`config.mk`:
```
export PLATFORM = ihp-sg13g2
export DESIGN_NAME = rv32i_multicycle_seq
export DESIGN_NICKNAME = d
export VERILOG_FILES = /design/src/rtl/rv32i_multicycle_seq.sv
export SDC_FILE = /design/constraint.sdc
export NUM_CORES = 1
export LEC_CHECK = 0
export BUFFER_PORTS_ARGS = -buffer_cell sg13g2_buf_2
export CELL_PAD_IN_SITES_DETAIL_PLACEMENT = 2
export CELL_PAD_IN_SITES_GLOBAL_PLACEMENT = 2
export CORE_MARGIN = 20
export CORE_UTILIZATION = 32
export DETAILED_ROUTE_END_ITERATION = 6
export GPL_ROUTABILITY_DRIVEN = 0
export PLACE_DENSITY = 0.79
export SLEW_MARGIN = 20
export SYNTH_ARGS = -nofsm -noshare
export SYNTH_HDL_FRONTEND = slang
export SYNTH_SLANG_ARGS = --single-unit
```
`constraint.sdc`:
```
create_clock -name clock -period 1.6 [get_ports clock]
set_input_delay 0.24 -clock clock [delete_from_list [all_inputs] [get_ports clock]]
set_output_delay 0.24 -clock clock [all_outputs]
set_load 0.05 [all_outputs]
```
`src/rtl/rv32i_multicycle_seq.sv`:
```
// rv32i_multicycle_seq
// Multi-cycle instruction sequencer for the RV32I core. It owns PC, IR and
// the load-data register (mdr). Each instruction goes through fetch, execute,
// an optional memory access and write-back. The datapath (CU, ALU, brancher,
// register file) stays combinational; the sequencer gates its state updates
// so that PC, instret and the register-file write happen only at retirement.
//
// Handshake (imem and dmem alike): req is raised and held, and the address
// is kept stable, until the cycle in which ready=1. That cycle completes the
// transfer, and rdata is sampled on the same rising edge. ready is ignored
// while req=0. A request that is still waiting in its TIMEOUT-th cycle
// faults, even if ready arrives in that cycle.
//
// Ports:
//   clock, reset         rising-edge clock, asynchronous active-low reset
//   imem_req/addr/ready/rdata   instruction fetch port (addr = PC)
//   dmem_req/we/ready/rdata     data port (we: 1 store, 0 load)
//   cu_store/cu_load/cu_rdwrite decode results for the current IR
//   PC_next              next PC from the brancher
//   PC, IR, mdr          architectural PC, latched instruction, load data
//   rd_we                gated register-file write enable (WB only)
//   retire, instret      retirement pulse and retired-instruction counter
//   halted, fault        stop flag; 00 none, 01 illegal, 10 imem/11 dmem timeout
//   dbg_state            current FSM state (IF=0 EX=1 MEM=2 WB=3 HALT=4)
module rv32i_multicycle_seq #(
  parameter logic [31:0] RESET_PC = 32'h0000_0000,
  parameter int          CNT_W    = 32,
  parameter int          TIMEOUT  = 16
) (
  input  logic             clock,
  input  logic             reset,
  output logic             imem_req,
  output logic [31:0]      imem_addr,
  input  logic             imem_ready,
  input  logic [31:0]      imem_rdata,
  output logic             dmem_req,
  output logic             dmem_we,
  input  logic             dmem_ready,
  input  logic [31:0]      dmem_rdata,
  input  logic             cu_store,
  input  logic             cu_load,
  input  logic             cu_rdwrite,
  input  logic [31:0]      PC_next,
  output logic [31:0]      PC,
  output logic [31:0]      IR,
  output logic [31:0]      mdr,
  output logic             rd_we,
  output logic             retire,
  output logic [CNT_W-1:0] instret,
  output logic             halted,
  output logic [1:0]       fault,
  output logic [2:0]       dbg_state
);

  typedef enum logic [2:0] {
    S_IF   = 3'd0,
    S_EX   = 3'd1,
    S_MEM  = 3'd2,
    S_WB   = 3'd3,
    S_HALT = 3'd4
  } state_t;

  localparam int                WCW      = (TIMEOUT > 2) ? $clog2(TIMEOUT) : 1;
  localparam logic [WCW-1:0]    WAIT_MAX = WCW'(TIMEOUT - 1);
  localparam logic [31:0]       NOP      = 32'h0000_0013;

  localparam logic [6:0] OP_SYSTEM = 7'b1110011;

  state_t         state, state_next;
  logic           imem_req_q;
  logic [WCW-1:0] wait_cnt;
  logic [1:0]     fault_q, fault_next;
  logic           ir_load, mdr_load, wait_clr, wait_inc;
  logic [6:0]     opcode;

  function automatic logic is_legal(input logic [6:0] op);
    case (op)
      7'b0110011, 7'b0010011, 7'b0000011, 7'b0100011, 7'b1100011,
      7'b1101111, 7'b1100111, 7'b0110111, 7'b0010111, 7'b0001111:
        is_legal = 1'b1;
      default:
        is_legal = 1'b0;
    endcase
  endfunction

  assign opcode = IR[6:0];

  always_comb begin
    state_next = state;
    fault_next = fault_q;
    ir_load    = 1'b0;
    mdr_load   = 1'b0;
    wait_clr   = 1'b0;
    wait_inc   = 1'b0;
    case (state)
      S_IF: begin
        // Right after reset the request is not yet up; nothing to count.
        if (imem_req_q) begin
          if (wait_cnt == WAIT_MAX) begin
            fault_next = 2'b10;
            wait_clr   = 1'b1;
            state_next = S_HALT;
          end else if (imem_ready) begin
            ir_load    = 1'b1;
            wait_clr   = 1'b1;
            state_next = S_EX;
          end else begin
            wait_inc = 1'b1;
          end
        end
      end
      S_EX: begin
        if (opcode == OP_SYSTEM) begin
          state_next = S_HALT;
        end else if (!is_legal(opcode)) begin
          fault_next = 2'b01;
          state_next = S_HALT;
        end else if (cu_load || cu_store) begin
          state_next = S_MEM;
        end else begin
          state_next = S_WB;
        end
      end
      S_MEM: begin
        if (wait_cnt == WAIT_MAX) begin
          fault_next = 2'b11;
          wait_clr   = 1'b1;
          state_next = S_HALT;
        end else if (dmem_ready) begin
          mdr_load   = cu_load;
          wait_clr   = 1'b1;
          state_next = S_WB;
        end else begin
          wait_inc = 1'b1;
        end
      end
      S_WB: begin
        state_next = S_IF;
      end
      S_HALT: begin
        state_next = S_HALT;
      end
      default: begin
        state_next = S_IF;
      end
    endcase
  end

  always_ff @(posedge clock or negedge reset) begin
    if (!reset) begin
      state      <= S_IF;
      imem_req_q <= 1'b0;
      wait_cnt   <= '0;
      fault_q    <= 2'b00;
      PC         <= RESET_PC;
      IR         <= NOP;
      mdr        <= 32'h0;
      instret    <= '0;
    end else begin
      state      <= state_next;
      // Registered fetch request: high for every cycle spent in IF except
      // the first cycle after reset release.
      imem_req_q <= (state_next == S_IF);
      fault_q    <= fault_next;
      if (wait_clr) begin
        wait_cnt <= '0;
      end else if (wait_inc) begin
        wait_cnt <= wait_cnt + 1'b1;
      end
      if (ir_load) begin
        IR <= imem_rdata;
      end
      if (mdr_load) begin
        mdr <= dmem_rdata;
      end
      if (state == S_WB) begin
        PC      <= PC_next;
        instret <= instret + 1'b1;
      end
    end
  end

  assign imem_req  = imem_req_q;
  assign imem_addr = PC;
  assign dmem_req  = (state == S_MEM);
  assign dmem_we   = (state == S_MEM) && cu_store;
  assign rd_we     = (state == S_WB) && cu_rdwrite;
  assign retire    = (state == S_WB);
  assign halted    = (state == S_HALT);
  assign fault     = fault_q;
  assign dbg_state = state;

endmodule

```
### Word-level counts from Yosys, hierarchy flattened

Cells that the tools add are included.

| storage, ports and cells | value |
|---|---|
| flip-flop bits (word level) | 138 |
| input bits | 103 |
| output and inout port bits | 171 |
| word-level logic and storage cells | 78 |

| cells by class | value |
|---|---|
| add/sub/neg operators | 2 |
| eq/ne operators | 21 |
| mux-type cells | 38 |
| reductions and logical operators | 9 |

Operators with widths:

| kind | count |
|---|---|
| 32-bit by 1-bit adder with 32-bit output (second input constant) | 1 |
| 7-bit equality test (second input constant) | 4 |
| 7-bit by 6-bit equality test with 1-bit output (second input constant) | 3 |
| 3-bit two-way mux | 7 |
| 1-bit two-way mux | 20 |
| 7-bit by 5-bit equality test with 1-bit output (second input constant) | 2 |
| 3-bit case mux with 4 select lines | 1 |
| 2-bit two-way mux | 5 |
| 10-bit OR reduction | 1 |
| 4-bit two-way mux | 2 |
| 2-bit inequality test (second input constant) | 4 |
| 7-bit by 2-bit equality test with 1-bit output (second input constant) | 1 |
| 7-bit by 4-bit equality test with 1-bit output (second input constant) | 1 |
| 3-bit by 2-bit equality test with 1-bit output (second input constant) | 2 |
| 3-bit zero test | 2 |
| 2-bit case mux with 3 select lines | 1 |
| 6-bit AND reduction | 1 |
| 4-bit by 1-bit adder with 4-bit output (second input constant) | 1 |
| 4-bit equality test (second input constant) | 1 |
| 1-bit case mux with 2 select lines | 2 |
| 3-bit by 1-bit equality test with 1-bit output (second input constant) | 1 |
| 3-bit equality test (second input constant) | 1 |
| 3-bit nonzero test | 1 |
| 1-bit logical AND | 2 |
| other kinds (3) | 3 |

### Depth between registers and ports, before layout

Gate-level depths: netlist of run 1.

| depth | value |
|---|---|
| depth in word-level cells | 9 |
| gate-level depth with buffers | 8 |
| depth with buffers taken out | 5 |

### Least setup slack after synthesis of run 1

No wires, ideal clock.

| path | value |
|---|---|
| path type | reg-to-reg |
| start | reg state[1], in the netlist dbg_state[1] |
| end | reg instret[29] |
| library setup time | 0.130 ns |
| data arrival time | 1.444 ns |
| data required time | 1.470 ns |
| path slack | 0.026 ns |
| stages on the path, launching flop included | 9 |
| buffers on the path | 3 |
| clock period less this slack | 1.574 ns |
| cells stage by stage | dfrbpq_1 buf_4 nand3b_1 or4_1 buf_2 nor4_2 buf_8 nand4_1 xnor2_1 |

| on the way | value |
|---|---|
| word-level cells in the longest chain between the ends | 1 |

RTL lines:

| element | RTL line | text |
|---|---|---|
| start: declaration | 69 | `state_t state, state_next;` |
| start signal: assignment | 160 | `state <= state_next;` |
| 3-bit by 2-bit equality test with 1-bit output | 176 | `if (state == S_WB) begin` |
| end signal: assignment | 178 | `instret <= instret + 1'b1;` |
| end: declaration | 49 | `output logic [CNT_W-1:0] instret,` |

No other way between the ends.
A chain may end at the register's enable or synchronous reset.

### Final worst setup path of run 1

| path | value |
|---|---|
| start | reg state[2], in the netlist dbg_state[2] |
| end | out dmem_we |

| on the way | value |
|---|---|
| word-level cells in the longest chain between the ends | 2 |

RTL lines:

| element | RTL line | text |
|---|---|---|
| 3-bit by 2-bit equality test with 1-bit output | 186 | `assign dmem_we = (state == S_MEM) && cu_store;` |
| 1-bit logical AND | 186 |  |
| end: declaration | 37 | `output logic dmem_we,` |

No other way between the ends.

==> Implementation_results.wiki, run 1 <==
{| class="wikitable"
! Metric !! Value
|-
| Number of clock sinks || about 140
|-
| Yosys warnings || 1
|-
| Min-delay src || imem_rdata[2]
|-
| FF+latch count, synth || 138
|-
| Final Total Pwr || 9.30 mW
|-
| Clock share of power || 0.455
|-
| Final HPWL DP || 23,500 um
|-
| Row Count || 47
|-
| Leading post-synthesis cells by cell area || sg13g2_dfrbpq_1 64%, sg13g2_mux2_1 16%, sg13g2_xnor2_1 3.3%, sg13g2_buf_1 2.8%, sg13g2_nand2_1 1.7%
|-
| Pins over their slew limit || 0
|-
| Sequential element share of the synthesized area || 0.638
|-
| Post-detailed-routing wire length || roughly 29,000 um
|-
| IO Port Bufs || roughly 270
|-
| Vias after detailed routing || 4,484
|-
| Sw frac || 0.162
|-
| Arrival time of the worst setup path || around 1200 ps
|-
| Measured slew at the worst slew-check pin || 301 ps
|-
| Post-layout util || 0.459
|-
| # setup viols final || 0
|-
| Critical path launch point || dbg_state[2]
|-
| Drt first-iter violations || 146
|-
| Dominant cell by count in the synthesized netlist || sg13g2_dfrbpq_1
|-
| Final critical-path share of the clock period || 0.911
|-
| Cell count after synthesis || between 400 and 500
|-
| Number of placed I/O pins || 274
|-
| Synthesized cell area || 10,600 sq um
|-
| Maximum number of pins on one net before global-route repair || 17
|-
| Pre-CTS setup slack || ~100 ps
|-
| Max-fanout violation count || 1
|-
| Share of total power in combinational logic || 0.041
|-
| Critical Path Sink Type || primary output
|-
| Metal2 Routed Length || roughly 17,000 um
|-
| Number of nets in the final layout || 884
|-
| Wire length on Metal4 || 210 um
|-
| Detailed-routed wire length on Metal3 || 12,000 um
|-
| Die outline height || 222 um
|-
| Static leakage || 1200 nW
|-
| Part of the total power dissipated in sequential elements || 0.504
|-
| Most frequent cells after synthesis || 138 x sg13g2_dfrbpq_1, 94 x sg13g2_mux2_1, 41 x sg13g2_buf_1
|-
| Primary flip-flop cell chosen by synthesis mapping || sg13g2_dfrbpq_1
|-
| N_diodes || 0
|-
| Wire length of the first global-routing pass || just over 40,000 um
|-
| Number of antenna violations at the first check in global routing || 0
|-
| Class of the tightest hold or removal check || in -> reg
|-
| Final worst path period need || 1460 ps
|-
| Internal power contribution || 7.79 mW
|-
| Proportion of netlist area held by the largest area contributor || 0.638
|-
| Number of levels in the clock H-tree || 5
|-
| Count of cell types in the netlist || 29
|-
| Status || finished with violations
|-
| Max Buffers Root-to-Sink || 3
|-
| Clock tree from TritonCTS || built
|-
| Routed wire per std cell || 36.7 um
|-
| Power density over the cells || 629 nW/um^2
|-
| Net switching component of the power || about 1.5 mW
|-
| CP startpoint kind || register
|-
| Layout Skew || 4.90 ps
|-
| Least setup slack across all paths after layout || 143 ps
|-
| Width of the die || 222 um
|-
| GR Overflow Total || 0
|-
| Syn nets || 556
|-
| Clk Tree Root Cell || sg13g2_buf_8
|-
| Iteration count of the initial detailed-routing pass || 4
|-
| Number of well-tap cells placed || 0
|-
| Global-route usage over all layers || 0.0764
|-
| Fin. Hold Viols || 0
|-
| Cell type with the largest total area after synthesis || sg13g2_dfrbpq_1
|-
| Maximum frequency from static timing analysis || 686 MHz
|-
| Skew-Pair Late Insertion Delay || 360 ps
|-
| Critical path class || reg -> out
|-
| Cts bufs inserted || between 40 and 50
|-
| Clock-pin slew on the worst setup and hold paths || 20 ps
|-
| Total Negative Setup Slacks || 0 ps
|-
| Initial Util || 0.329
|-
| Worst-path maximum fanout || 8
|-
| Worst relative slew slack || 0.880
|-
| DRC Markers || 0
|-
| Violated checks || fanout limit
|-
| Core Area || 32,200 sq um
|-
| Share of cells above drive strength 1 || 0.437
|-
| Peak supply drop || ~0.014 V
|-
| Residual antenna-violating net count after detailed routing || 0
|-
| Max-capacitance violation count || 0
|-
| Via count of the first global-routing pass || around 5,000
|-
| Post-synthesis area per instance || 23.4 sq um
|-
| Worst hold stages || 3
|-
| Routed vias/inst || 5.68
|-
| Die ar. || about 49,000 sq um
|-
| Required time reported for the critical path endpoint || 1360 ps
|-
| Reg-to-Reg Start || dbg_state[1]
|-
| Synth-to-layout area growth || 39.6%
|-
| FF-to-FF path depth || 7
|-
| Unrepaired setup endpoints after global routing || no
|}
## timing repair
| action | 4_1_cts | 5_1_grt |
|---|---|---|
| setup buffers | 2 | 0 |
| endpoints found under the hold margin | 3 | 0 |
| pin swaps | 1 | 2 |
| endpoints found under the setup margin | 2 | 11 |
| hold buffers | 3 | 0 |
| gates resized for setup | 5 | 4 |
## cells by family after synthesis
kind of cell | count (synthesis) | share of synthesized area
xor+xnor | 32 | 0.0438
buf+inv | 66 | 0.0479
flops | 138 | 0.638
mux | 94 | 0.161
simple gates | 98 | 0.0853
compound gates | 25 | 0.0240
## cell type report
| type | instances | area [sq um] |
|---|---|---|
| fillers | 1971 | 17400 |
| repair buffers | 330 | 3060 |
| flip-flops and latches | 138 | 6770 |
| clock buffers | 49 | 1500 |
| clock inverters | 10 | 54.4 |
| multi-input cells | 249 | 3340 |
| inverters | 13 | 72.6 |
## state kept, by name, indices dropped and copies added, names as in the netlist
name       count
IR            32
PC            32
dbg_state      3
fault          2
imem_req       1
instret       32
mdr           32
wait_cnt       4
## through the flow
step	area (sq um)	hold WS (ps)	instances
after CTS	14800	28.9	790
after floorplan	10600	292	453
after detailed placement	13100	275	726
final	14800	55.8	789
after global routing	14800	39.5	789
after global placement	13100	272	726
## power by group through the flow
stage | clock, mW | combinational, mW | sequential, mW
5_1_grt | 4.46 | 0.399 | 4.69
6_report | 4.23 | 0.379 | 4.69
2_1_floorplan | 0 | 0.104 | 4.79
3_5_place_dp | 0 | 0.376 | 4.73
3_3_place_gp | 0 | 0.368 | 4.73
4_1_cts | 4.29 | 0.383 | 4.69
## placed cells by master, fill, tap and decap left out, drive strengths merged
master | Yosys | final
nand3 | 13 | 13
or4 | 1 | 1
and3 | 3 | 3
or2 | 1 | 1
nor4 | 4 | 4
buf | 53 | 376
nand2b | 7 | 7
and2 | 7 | 7
a22oi | 1 | 1
dlygate4sd3 | 0 | 3
a221oi | 4 | 4
nor2b | 5 | 5
dfrbpq | 138 | 138
xnor2 | 24 | 24
o21ai | 11 | 11
a21o | 1 | 1
nand4 | 9 | 9
nand2 | 25 | 25
inv | 13 | 23
nand3b | 1 | 1
nor2 | 9 | 9
mux2 | 94 | 94
xor2 | 8 | 8
and4 | 4 | 4
a21oi | 8 | 8
nor3 | 9 | 9
## worst paths after layout
path                       slack, ps           to
min                               60        IR[2]
max                              140      dmem_we
max reg2reg                      150  instret[29]
max in group asynchronous        920       mdr[0]
min reg2reg                      280  instret[31]
min in group asynchronous        150       IR[21]
## critical path: stages, from the launching register on
cell and delay, ps:
sg13g2_dfrbpq_2 190, sg13g2_buf_2 120, sg13g2_nor2_1 240, sg13g2_and2_1 150, sg13g2_buf_2 150
## layer usage
metal   share of wire  vias up  GRT usage
Metal1              -     2304          -
Metal2           0.58     2141      0.202
Metal3           0.42       39      0.113
Metal4         0.0073        0          0
Metal5              0        -          0
No activity file was read; power rests on OpenSTA's default activity.
==> run 2: changes to the inputs <==
- CORE_UTILIZATION: 32 -> 29
- PLACE_DENSITY: 0.79 -> 0.75
- SKIP_CTS_REPAIR_TIMING: default -> 1
- clock period: 1.6 -> 1.2 ns (I/O delays scaled with it)
==> Implementation_results.wiki, run 2 (synthesized netlist as in run 1, its figures left out) <==
{| class="wikitable"
! Metric !! Value
|-
| Status || finished with violations
|-
| Violated checks || fanout limit, setup timing
|-
| Number of clock sinks || 138 (unchanged)
|-
| Number of well-tap cells placed || 0 (unchanged)
|-
| Number of placed I/O pins || 274 (unchanged)
|-
| Critical Path Most Common Cell || sg13g2_buf_2
|-
| CP startpoint kind || register
|-
| Clock-pin slew on the worst setup and hold paths || 30 ps (about the same)
|-
| Count of non-filler cells in the finished layout || 909 (+15%)
|-
| Commonest non-fill, non-tap cells in the layout || 288 x sg13g2_buf_2, 124 x sg13g2_dfrbpq_1, 94 x sg13g2_mux2_1, 73 x sg13g2_buf_1, 57 x sg13g2_dlygate4sd3_1
|-
| Required time reported for the critical path endpoint || 1440 ps (+80 ps)
|-
| Max incr delay on CP || 260 ps (+20 ps)
|-
| # setup viols final || 68 (+68)
|-
| Slowest stage cell on the critical path || sg13g2_or4_1
|-
| Vias after detailed routing || 4,953 (+10%)
|-
| Max Buffers Root-to-Sink || 3 (unchanged)
|-
| Number of antenna violations at the first check in global routing || 0 (unchanged)
|-
| Static leakage || 1310 nW (+9.5%)
|-
| Global-route usage over all layers || 0.0733 (-0.00311)
|-
| Unrepaired setup endpoints after global routing || yes
|-
| Final worst path period need || 1370 ps
|-
| Final critical-path share of the clock period || 1.14
|-
| DRC Markers || 0 (unchanged)
|-
| Most common library cell in the layout ignoring fill and taps || sg13g2_buf_2
|-
| Core Area || 35,300 sq um (+9.5%)
|-
| Post-detailed-routing wire length || 33,500 um (+16%)
|-
| Routed wire per std cell || 36.9 um (+0.65%)
|-
| Width of the die || 231 um (+4.1%)
|-
| Fin. Hold Viols || 0 (unchanged)
|-
| Number of levels in the clock H-tree || 5 (unchanged)
|-
| Worst relative slew slack || 0.899 (+0.0193)
|-
| IO Port Bufs || 273 (unchanged)
|-
| Residual antenna-violating net count after detailed routing || 0 (unchanged)
|-
| Critical path class || reg -> reg
|-
| Cts bufs inserted || 49 (unchanged)
|-
| Least setup slack across all paths after layout || -173 ps (-316 ps)
|-
| Maximum frequency from static timing analysis || 728 MHz
|-
| Critical Path Sink Type || register
|-
| Drt first-iter violations || 159 (+8.9%)
|-
| Measured slew at the worst slew-check pin || 253 ps (-48.5 ps)
|-
| Share of cells above drive strength 1 || 0.441 (+0.00388)
|-
| Via count of the first global-routing pass || 5,252 (+3.6%)
|-
| Wire length of the first global-routing pass || 43,900 um (+5.6%)
|-
| Clk Tree Root Cell || sg13g2_buf_8
|-
| Arrival time of the worst setup path || 1610 ps (+390 ps)
|-
| Power density over the cells || 762 nW/um^2 (+21%)
|-
| Routed vias/inst || 5.45 (-4.1%)
|-
| Number of nets in the final layout || 1,002 (+13%)
|-
| Worst-path maximum fanout || 3 (-5)
|-
| Cell family with most CP delay || simple AND/OR/NAND/NOR gates
|-
| Critical path, cell by cell || nand4_1, or4_1, buf_2, nor4_2, buf_2, nand3_1, xnor2_1
|-
| Max-capacitance violation count || 0 (unchanged)
|-
| Peak supply drop || 0.0106 V (-26%)
|-
| Skew-Pair Late Insertion Delay || 360 ps (about the same)
|-
| Clock tree from TritonCTS || built
|-
| Die outline height || 231 um (+4.1%)
|-
| Die ar. || 53,400 sq um (+8.4%)
|-
| N_diodes || 0 (unchanged)
|-
| Layout Skew || 6.14 ps (+1.24 ps)
|-
| Initial Util || 0.300 (-0.0285)
|-
| Final HPWL DP || 24,500 um (+3.9%)
|-
| Cell count after placement || 770 (+6.1%)
|-
| Iteration count of the initial detailed-routing pass || 4 (unchanged)
|-
| Pins over their slew limit || 0 (unchanged)
|-
| Final-layout worst hold slack || 6.48 ps (-49.3 ps)
|-
| Maximum number of pins on one net before global-route repair || 17 (unchanged)
|-
| Pre-CTS setup slack || -134 ps (-236 ps)
|-
| GR Overflow Total || 0 (unchanged)
|-
| Synth-to-layout area growth || 56.5%
|-
| Row Count || 49 (+4.3%)
|-
| Max-fanout violation count || 1 (unchanged)
|-
| Count of buffer and inverter cells on the critical path || 2 (unchanged)
|-
| Class of the tightest hold or removal check || in -> reg
|}
[run 2: cell types whose count changed in the layout (fill, tap and decap cells not counted), moves of 6 or more]
cell and change:
sg13g2_buf_1 +36, sg13g2_buf_2 +8, sg13g2_buf_8 +17, sg13g2_dfrbpq_1 -11
sg13g2_dfrbpq_2 +11, sg13g2_dlygate4sd3_1 +54, sg13g2_nand2_1 -6, sg13g2_nand2_2 +6
[run 2: per-layer routing]
| metal | global-route usage | vias up | wire length [um] |
|---|---|---|---|
| Metal1 | - | 2551 | - |
| Metal2 | 0.187 | 2394 | 19900 |
| Metal3 | 0.114 | 8 | 13600 |
| Metal4 | 0 | 0 | 51 |
| Metal5 | 0 | - | 0 |
[run 2: path summary, 6_finish.rpt]
kind,start,endpoint,slack [ps],cells after the start
min reg2reg,instret[31],instret[31],290,1
min in group asynchronous,reset,mdr[18],130,1
max reg2reg,instret[7],instret[19],-170,7
max in group asynchronous,reset,wait_cnt[3],620,3
min,imem_rdata[22],IR[22],6,2
max,instret[7],instret[19],-170,7
[run 2: through the flow]
stage / TNS [ps] / power, mW / utilization / cell area (sq um)
after floorplan: -1600 / 6.53 / - / 10700
after global placement: -596 / 6.80 / 0.385 / 13600
after detailed placement: -2360 / 6.81 / 0.385 / 13600
after CTS: -4590 / 12.5 / 0.430 / 15200
after global routing: -15590 / 13.0 / 0.470 / 16600
final: -5770 / 12.6 / 0.470 / 16600
[run 2: layout make-up]
class,instances,area (sq um)
fillers,2137,18700
flip-flops and latches,138,6790
repair buffers,448,4730
multi-input cells,249,3400
clock buffers,51,1520
inverters,13,83.5
clock inverters,10,54.4
[run 2: power by group]
part,total (mW),internal [mW],switching (mW)
combinational,0.625,0.280,0.345
sequential,6.26,6.23,0.0320
clock,5.74,3.99,1.75
total,12.6,10.5,2.13
